## src/rtl/pc_stack.sv

```systemverilog
// Hack SoC program counter with PC-relative branching and a return-address stack.
// One action per edge, priority: reset > call > ret > load > rel > inc > hold.
module pc_stack #(
    parameter int                 D_WIDTH      = 16,
    parameter int                 DEPTH        = 8,
    parameter logic [D_WIDTH-1:0] RESET_VECTOR = '0
) (
    input  logic                       clk,
    input  logic                       reset_n,
    input  logic [D_WIDTH-1:0]         in,
    input  logic                       load,
    input  logic                       rel,
    input  logic                       inc,
    input  logic                       call,
    input  logic                       ret,
    input  logic                       clear_err,
    output logic [D_WIDTH-1:0]         out,
    output logic [D_WIDTH-1:0]         top,
    output logic [$clog2(DEPTH+1)-1:0] depth,
    output logic                       full,
    output logic                       empty,
    output logic                       overflow,
    output logic                       underflow
);

    localparam int              DW        = $clog2(DEPTH + 1);
    localparam int              AW        = (DEPTH > 1) ? $clog2(DEPTH) : 1;
    localparam logic [DW-1:0]   DEPTH_MAX = DW'(DEPTH);

    logic [D_WIDTH-1:0] pc_q, pc_d;
    logic [DW-1:0]      depth_q, depth_d;
    logic [D_WIDTH-1:0] stack_q [DEPTH];
    logic [D_WIDTH-1:0] stack_d [DEPTH];
    logic               ovf_q, ovf_d;
    logic               unf_q, unf_d;
    logic [D_WIDTH-1:0] top_val;
    logic               is_full, is_empty;

    assign is_full  = (depth_q == DEPTH_MAX);
    assign is_empty = (depth_q == '0);

    always_comb begin
        top_val = '0;
        if (!is_empty) begin
            top_val = stack_q[AW'(depth_q - DW'(1))];
        end
    end

    always_comb begin
        pc_d    = pc_q;
        depth_d = depth_q;
        stack_d = stack_q;
        // A flag set on the same edge as clear_err must win, so clear first.
        ovf_d   = ovf_q & ~clear_err;
        unf_d   = unf_q & ~clear_err;

        if (call) begin
            if (!is_full) begin
                stack_d[AW'(depth_q)] = pc_q + D_WIDTH'(1);
                depth_d               = depth_q + DW'(1);
            end else begin
                ovf_d = 1'b1;
            end
            pc_d = in;
        end else if (ret) begin
            if (!is_empty) begin
                pc_d    = top_val;
                depth_d = depth_q - DW'(1);
            end else begin
                unf_d = 1'b1;
            end
        end else if (load) begin
            pc_d = in;
        end else if (rel) begin
            pc_d = pc_q + in;
        end else if (inc) begin
            pc_d = pc_q + D_WIDTH'(1);
        end
    end

    always_ff @(posedge clk) begin
        if (!reset_n) begin
            pc_q    <= RESET_VECTOR;
            depth_q <= '0;
            ovf_q   <= 1'b0;
            unf_q   <= 1'b0;
        end else begin
            pc_q    <= pc_d;
            depth_q <= depth_d;
            ovf_q   <= ovf_d;
            unf_q   <= unf_d;
        end
    end

    // Stack storage is not reset; entries above depth are never observed.
    always_ff @(posedge clk) begin
        if (reset_n) begin
            stack_q <= stack_d;
        end
    end

    assign out       = pc_q;
    assign top       = top_val;
    assign depth     = depth_q;
    assign full      = is_full;
    assign empty     = is_empty;
    assign overflow  = ovf_q;
    assign underflow = unf_q;

endmodule

```

## config.mk

```make
export PLATFORM = asap7
export DESIGN_NAME = pc_stack
export DESIGN_NICKNAME = d
export VERILOG_FILES = /design/src/rtl/pc_stack.sv
export SDC_FILE = /design/constraint.sdc
export NUM_CORES = 1
export LEC_CHECK = 0
export BUFFER_PORTS_ARGS = -buffer_cell BUFx2_ASAP7_75t_R
export CORE_ASPECT_RATIO = 1.4
export CORE_UTILIZATION = 55
export CORNER = BC
export CTS_CLUSTER_DIAMETER = 10
export DETAILED_ROUTE_END_ITERATION = 8
export GPL_TIMING_DRIVEN = 1
export PLACE_DENSITY = 0.76
export SKIP_LAST_GASP = 1
export SYNTH_ARGS = -nofsm -noshare
export SYNTH_HDL_FRONTEND = slang
export SYNTH_SLANG_ARGS = --single-unit
```

## constraint.sdc

```tcl
# times in ps, capacitances in fF
create_clock -name clk -period 310 [get_ports clk]
set_input_delay 15.5 -clock clk [delete_from_list [all_inputs] [get_ports clk]]
set_output_delay 15.5 -clock clk [all_outputs]
set_load 5 [all_outputs]
```

==> results.cfg, run 1 <==
[clock_network]
clk_pin_slew_worst_paths_ps = 12
clk_latency_ps = 63
root_buffer = BUFx4
cts.sinks = 150
cts_made_buffers = 17
cts_tree = done
clock_path_buffers = 2
cts.htree.levels = 4

[timing]
fmax_mhz = 3270
slew_headroom_pct = 66.8
drv_slew = 0
whs_ps = 2.99
setup_violations = 0
rsz0062_at_grt = false
tns_ps = 0
fin_crit_ps = 306
hold_viol = 0
skew_ps = 4.15
worst_pin_slew_ps = 106
fin_crit_sh_pct = 98.6

[detailed_routing]
drcViolationCount = 0
vias_per_cell = 7.69
drt_iter0_drc = 358
post_drt_wl_per_cell_um = 2.26
vias = 9963
wirelength_um = 2930
drtPass1Iterations = 4
antenna_left = 0

[critical_path]
end_kind = output port
crit_top_cell = OA211x2
setup.worst_path.class = flop to output port
critPathMaxStageDelay_ps = 59
start_kind = flop
crit_arrival_ps = 290
cp_max_fo = 60
path_cells = BUFx6f > OA211x2 > OR3x1 > OA211x2 > BUFx2
required_ps = 295
rr_endpoint = out[14]
worst_r2r_path_depth = 12
crit_path_top_delay_cell = DFFHQNx3
rr_startpoint = out[0]
r2r_slack_ps = 13

[floorplan]
io_pins = 64
initial_core_util_pct = 55.5
die_h_um = 20.2
fp.dieW_um = 15.0
die_area_sq_um = 303
core_area_sq_um = 234
std_cell_rows = 67

[place]
placed_cell_area_sq_um = 136
port-buffer-count = 63
numPlacedInstances = 1238
dp.final_hpwl_um = 2050
finalWeightedCongestion = 0.635

[power_and_ir_drop]
sequentialPowerShare_pct = 36.3
power.density_nw_per_um2 = 28300
combinationalPowerShare_pct = 41.9
total_power_mw = 4.09
p_sw_mw = 1.35
switching_share_pct = 33.1
worst_ir_drop_vdd_mv = 8.21
p_leak_nw = 95.0
clockPowerShare_pct = 21.8
intPower_mw = 2.74

[synthesis]
yosysMostFrequentCell = DFFHQNx1
ys_ff_latch = 150
ys_seq_area_share_pct = 33.6
ys_top_cells_by_area = DFFHQNx1 34%, AO21x1 10%, NAND2x1 8.2%
synth_area_leader_cell = DFFHQNx1
yosys.area.top_type_share_pct = 33.6
synthFlopType = DFFHQNx1
synth_top_cells_by_count = 150 x DFFHQNx1, 148 x AO21x1, 122 x NAND2x1, 107 x INVx1, 84 x NOR2x1
syn_area_sq_um = 130
synth_area_per_cell_sq_um = 0.120
syn-num-nets = 1113
synthCells = 1088
yosys_warnings = 1
synth.distinct_cells = 38
synthArstFlopShare_pct = 0

[hold_path]
min-delay-start = in[10]
hp-class = input port to flop
holdPathStages = 4
min_to = out[10]

[global_routing]
grt_pass1_vias = 8984
grt_pass1_wl_um = 4560
grt_max_degree = 61
grt_overflow = 0
grt_usage_pct = 11.8

[job]
drv_cap = 0

[cells_and_area]
nets = 1174
fin_cells = 1296
antenna_cells = 0
final_layout_size_suffix_gt1_share_pct = 35.5
syn2layout_area_growth_pct = 11.3
design_area_sq_um = 145

[outcome]
outcome = complete, no violations
final cells by class:
class	instances	area (sq um)
flip-flops and latches	150	43.8
well taps	134	3.91
clock buffers	27	6.28
repair buffers	129	10.5
inverters	108	4.77
fillers	1285	89.7
clock inverters	5	0.394
multi-input cells	743	75.2
how the worst max path moves through the flow:
stage | to | start
2_1_floorplan | out[14] | out[0]
3_3_place_gp | out[14] | out[1]
3_5_place_dp | out[14] | out[1]
4_1_cts | top[7] | depth[0]
5_1_grt | top[8] | depth[1]
6_report | top[3] | depth[1]
flip-flops by register name (all words and copies together), names as in the netlist:
signal	flops
depth	4
out	16
overflow	1
stack_q	128
underflow	1
power by group through the flow:
stage / registers (mW) / clock network [mW] / logic [mW]
floorplan: 1.48 / 0 / 1.51
global placement: 1.51 / 0 / 1.68
detailed placement: 1.51 / 0 / 1.69
CTS: 1.49 / 0.896 / 1.71
global route: 1.50 / 0.920 / 1.78
finish: 1.49 / 0.892 / 1.71
worst max-delay path: cells and delay by family, from the launching register on:
family / cells / cell delay, ps
AO/OA/AOI/OAI: 2 / 70
buffers and inverters: 2 / 49
flip-flops: 1 / 59
AND/OR/NAND/NOR: 1 / 21
what timing repair did:
item	4_1_cts	5_1_grt
hold buffers	23	1
setup buffers	0	2
gates resized for setup	0	4
endpoints found under the setup margin	0	10
hold endpoints to repair	19	1
cell usage in the layout, fill, tap and decap left out, drive strengths merged:
master | Yosys | layout
AND2 | 56 | 56
OAI21 | 8 | 8
AND5 | 1 | 1
NOR3 | 4 | 4
AO21 | 148 | 148
FA | 1 | 1
OA211 | 78 | 78
AOI22 | 1 | 1
AO22 | 9 | 9
OA222 | 2 | 2
OR2 | 12 | 12
AOI211 | 3 | 3
AND3 | 36 | 36
BUF | 87 | 156
OR3 | 30 | 30
AOI221 | 1 | 1
XOR2 | 6 | 6
AO222 | 2 | 2
OA31 | 1 | 1
OA21 | 51 | 51
NAND2 | 122 | 122
AO31 | 1 | 1
AO221 | 20 | 20
OA22 | 2 | 2
XNOR2 | 30 | 30
OAI22 | 3 | 3
OR4 | 7 | 7
AND4 | 3 | 3
AOI21 | 10 | 10
OR5 | 2 | 2
INV | 108 | 113
DFFHQN | 150 | 150
MAJ | 6 | 6
NOR2 | 84 | 84
AO32 | 3 | 3
routing by layer:
metal | routed length [um] | track usage (%) | vias to the layer above
M1 | - | - | 3806
M2 | 983 | 24.7 | 5382
M3 | 1570 | 26.4 | 665
M4 | 290 | 2.22 | 100
M5 | 81 | 3.21 | 6
M6 | 1 | 0.189 | 4
M7 | 5 | 0.112 | -
kinds of logic (layout without fill, tap and decap cells):
family          Yosys count  in the layout  share of synthesized area (%)
simple gates            357            357                           24.5
compound gates          343            343                           28.1
buf+inv                 195            269                           8.59
flops                   150            150                           33.6
xor+xnor                 36             36                           4.44
fa+ha+maj                 7              7                          0.762
stage by stage:
step	setup slack (ps)	util (%)
2_1_floorplan	7.91	-
3_3_place_gp	15.1	58.0
3_5_place_dp	9.71	58.0
4_1_cts	0.221	61.6
5_1_grt	2.43	61.7
6_report	4.24	61.7
No activity file was read; power rests on OpenSTA's default activity.
==> run 2, diff against run 1 <==
HOLD_SLACK_MARGIN = 15.0   (was not set)
==> results.cfg, run 2 (same netlist as run 1, synthesis figures left out) <==
[global_routing]
grt_usage_pct = 12.0
grt_max_degree = 61
grt_pass1_wl_um = 4630
grt_overflow = 0
grt_pass1_vias = 9173

[detailed_routing]
wirelength_um = 2960
drtPass1Iterations = 4
post_drt_wl_per_cell_um = 2.22
vias = 10000
drt_iter0_drc = 339
drcViolationCount = 0
vias_per_cell = 7.55
antenna_left = 0

[critical_path]
start_kind = flop
crit_arrival_ps = 297
setup.worst_path.class = flop to output port
end_kind = output port
required_ps = 295
cp_max_fo = 60

[floorplan]
initial_core_util_pct = 55.5
io_pins = 64
die_area_sq_um = 303
std_cell_rows = 67
die_h_um = 20.2
core_area_sq_um = 234
fp.dieW_um = 15.0

[clock_network]
clk_latency_ps = 63
clock_path_buffers = 2
cts_made_buffers = 17
root_buffer = BUFx4
cts_tree = done
cts.sinks = 150
cts.htree.levels = 4
clk_pin_slew_worst_paths_ps = 14

[timing]
tns_ps = -2.02
slew_headroom_pct = 63.6
fin_crit_sh_pct = 101
drv_slew = 0
skew_ps = 4.59
worst_pin_slew_ps = 116
setup_slack_ps = -2.02
fmax_mhz = 3200
setup_violations = 1
fin_crit_ps = 312
hold_viol = 0
rsz0062_at_grt = false

[cells_and_area]
register_area_sq_um = 43.8
largest_reg_flops = 128
syn2layout_area_growth_pct = 13.2
top_register = stack_q
final_cell_mix = 149 x DFFHQNx1, 148 x AO21x1, 121 x NAND2x1, 120 x BUFx2, 105 x INVx1
nets = 1207
design_area_sq_um = 147
fillers = 1280
fin_cells = 1329
final_common_cell = DFFHQNx1
final_layout_size_suffix_gt1_share_pct = 37.3
antenna_cells = 0
multi_input_area_sq_um = 75.2

[job]
drv_cap = 0

[place]
placed_cell_area_sq_um = 136
finalWeightedCongestion = 0.635
dp.final_hpwl_um = 2050
pre_cts_ws_ps = 9.71
port-buffer-count = 63
numPlacedInstances = 1238

[power_and_ir_drop]
power.density_nw_per_um2 = 27900
p_leak_nw = 96.4
total_power_mw = 4.11
worst_ir_drop_vdd_mv = 8.19

[outcome]
outcome = finished, violations left
failed_checks = setup timing

[hold_path]
hp-class = input port to flop
==> run 2: cell count changes in the layout (fill, tap and decap cells not counted), sizes merged <==
| cell | change |
|---|---|
| BUF | +33 |
==> run 2: path summary, 6_finish.rpt <==
kind	slack (ps)	end	depth (start not counted)	startpoint
max reg2reg	13	out[13]	12	out[0]
min	18	out[2]	6	in[2]
max	-2	top[8]	5	depth[1]
min reg2reg	45	stack_q[3]	2	stack_q[3]
==> run 2: where the power goes <==
group	switching [mW]	internal [mW]	leakage (nW)
Combinational	0.830	0.904	67.0
Sequential	0.224	1.26	23.1
Clock	0.306	0.586	6.40
Total	1.36	2.75	96.4
==> run 2: final cells by class <==
class / count / area share (%)
Sequential cell: 150 / 29.7
Clock buffer: 27 / 4.27
Clock inverter: 5 / 0.267
Multi-Input combinational cell: 743 / 51.1
Inverter: 108 / 3.24
Tap cell: 134 / 2.66
Timing Repair Buffer: 162 / 8.74
==> run 2: repair_timing <==
item / CTS / global route
hold endpoints to repair: 26 / 2
setup buffers: 0 / 2
hold buffers: 55 / 2
setup endpoints to repair: 0 / 10
gates resized for setup: 0 / 4
==> run 2: critical path: stages (launching register included) <==
cell and delay [ps]:
DFFHQNx3 59, BUFx6f 26, OA211x2 44, OR3x1 20, OA211x2 30, BUFx2 22
==> run 2: metal layers <==
layer / vias to the layer above / track usage (%) / wire [um]
M3: 670 / 26.6 / 1580
M2: 5382 / 24.9 / 980
M5: 4 / 3.50 / 101
M6: 2 / 0.503 / 4
M1: 3872 / - / -
M4: 99 / 2.26 / 291
M7: - / 0.112 / 3
==> run 2: per-stage QoR <==
step,util (%),hold WS (ps)
final,62.8,17.8
after CTS,62.6,15.0
after detailed placement,58.0,40.3
after floorplan,-,25.2
after global placement,58.0,40.2
after global routing,62.8,15.4
==> run 3, diff against run 2 <==
REMOVE_ABC_BUFFERS = 1   (was not set)
==> results.cfg, run 3 (same netlist as run 1, synthesis figures left out) <==
[outcome]
outcome = complete, no violations

[timing]
fin_crit_sh_pct = 99.0
whs_ps = 17.2
slew_headroom_pct = 63.6
worst_pin_slew_ps = 116
rsz0062_at_grt = false
drv_slew = 0
skew_ps = 4.42
setup_violations = 0
hold_viol = 0
setup_slack_ps = 2.96
tns_ps = 0
fmax_mhz = 3260
fin_crit_ps = 307

[hold_path]
hp-class = input port to flop
min-delay-start = reset_n

[floorplan]
die_area_sq_um = 303
core_area_sq_um = 234
initial_core_util_pct = 55.5
die_h_um = 20.2
io_pins = 64
fp.dieW_um = 15.0
std_cell_rows = 67

[global_routing]
grt_pass1_wl_um = 4480
grt_usage_pct = 11.6
grt_max_degree = 45
grt_overflow = 0
grt_pass1_vias = 8811

[clock_network]
clk_pin_slew_worst_paths_ps = 14
clock_path_buffers = 2
cts_tree = done
cts.sinks = 150
cts_made_buffers = 17
root_buffer = BUFx4
clk_latency_ps = 63
cts.htree.levels = 4

[cells_and_area]
syn2layout_area_growth_pct = 11.4
top_register = stack_q
fillers = 1298
multi_input_area_sq_um = 75.1
final_cell_mix = 148 x AO21x1, 148 x DFFHQNx1, 122 x NAND2x1, 112 x BUFx2, 107 x INVx1
largest_reg_flops = 128
fin_cells = 1319
antenna_cells = 0
final_layout_size_suffix_gt1_share_pct = 36.6
nets = 1197
register_area_sq_um = 43.8

[place]
dp.final_hpwl_um = 2020
finalWeightedCongestion = 0.596
port-buffer-count = 63
numPlacedInstances = 1236
pre_cts_ws_ps = 19.4

[critical_path]
crit_top_cell = OA211x2
cp_max_fo = 44
path_cells = BUFx12f > BUFx10 > OA211x2 > OR3x1 > OA211x2 > BUFx2
crit_start = depth[1]
critPathMaxStageDelay_ps = 56
start_kind = flop
crit_path_top_delay_cell = DFFHQNx3
critPathTopFamily = buffers and inverters
rr_startpoint = out[0]
critPathBufInv = 3
required_ps = 295
end_kind = output port
crit_arrival_ps = 292
setup.worst_path.class = flop to output port

[detailed_routing]
vias = 9877
drcViolationCount = 0
drt-m2-wl_um = 992
antenna_left = 0
drt_iter0_drc = 305
vias_per_cell = 7.49
post_drt_wl_per_cell_um = 2.19
wl_m4_um = 253
wirelength_um = 2890
wl_m3_um = 1560
drtPass1Iterations = 5

[power_and_ir_drop]
p_leak_nw = 94.2
power.density_nw_per_um2 = 27000
worst_ir_drop_vdd_mv = 6.76
total_power_mw = 3.91

[job]
drv_cap = 0
==> run 3: worst min-delay path, cell delays in order <==
cell and delay (ps):
BUFx2 11, BUFx2 14, BUFx2 13, BUFx3 21
AND3x1 15
==> run 3: final timing paths <==
kind                 to  depth (start not counted)  slack [ps]
min              out[0]                          5          17
max              top[8]                          6           3
max reg2reg     out[13]                         12          18
min reg2reg  stack_q[9]                          2          45
==> run 3: power by group <==
| group | leakage (nW) | total, mW | switching (mW) | internal, mW |
|---|---|---|---|---|
| Combinational | 66.5 | 1.72 | 0.823 | 0.901 |
| Clock | 4.55 | 0.699 | 0.288 | 0.411 |
| Sequential | 23.1 | 1.49 | 0.221 | 1.26 |
| Total | 94.2 | 3.91 | 1.33 | 2.58 |
==> run 3: cell type report <==
type / instances / area share [%]
clock buffers: 27 / 3.23
clock inverters: 5 / 0.272
inverters: 108 / 3.27
multi-input cells: 743 / 51.9
flip-flops and latches: 150 / 30.2
well taps: 134 / 2.70
repair buffers: 152 / 8.43
==> run 3: metal layers <==
| layer | part of all wire, % | vias to the layer above | GRT usage [%] |
|---|---|---|---|
| M7 | 0 | - | 0 |
| M6 | 0.10 | 0 | 0 |
| M5 | 2.6 | 4 | 3.08 |
| M4 | 8.8 | 69 | 1.83 |
| M3 | 54 | 577 | 26.1 |
| M2 | 34 | 5375 | 24.6 |
| M1 | - | 3852 | - |
==> run 3: timing repair <==
item,CTS,global route
hold buffers,47,0
resized for setup,1,2
endpoints found under the setup margin,8,5
hold endpoints to repair,23,0
setup buffers,0,4
==> run 3: metrics by stage <==
stage	utilization, %	instance area [sq um]
2_1_floorplan	-	124
3_3_place_gp	57.9	136
3_5_place_dp	57.9	136
4_1_cts	61.6	144
5_1_grt	61.8	145
6_report	61.8	145
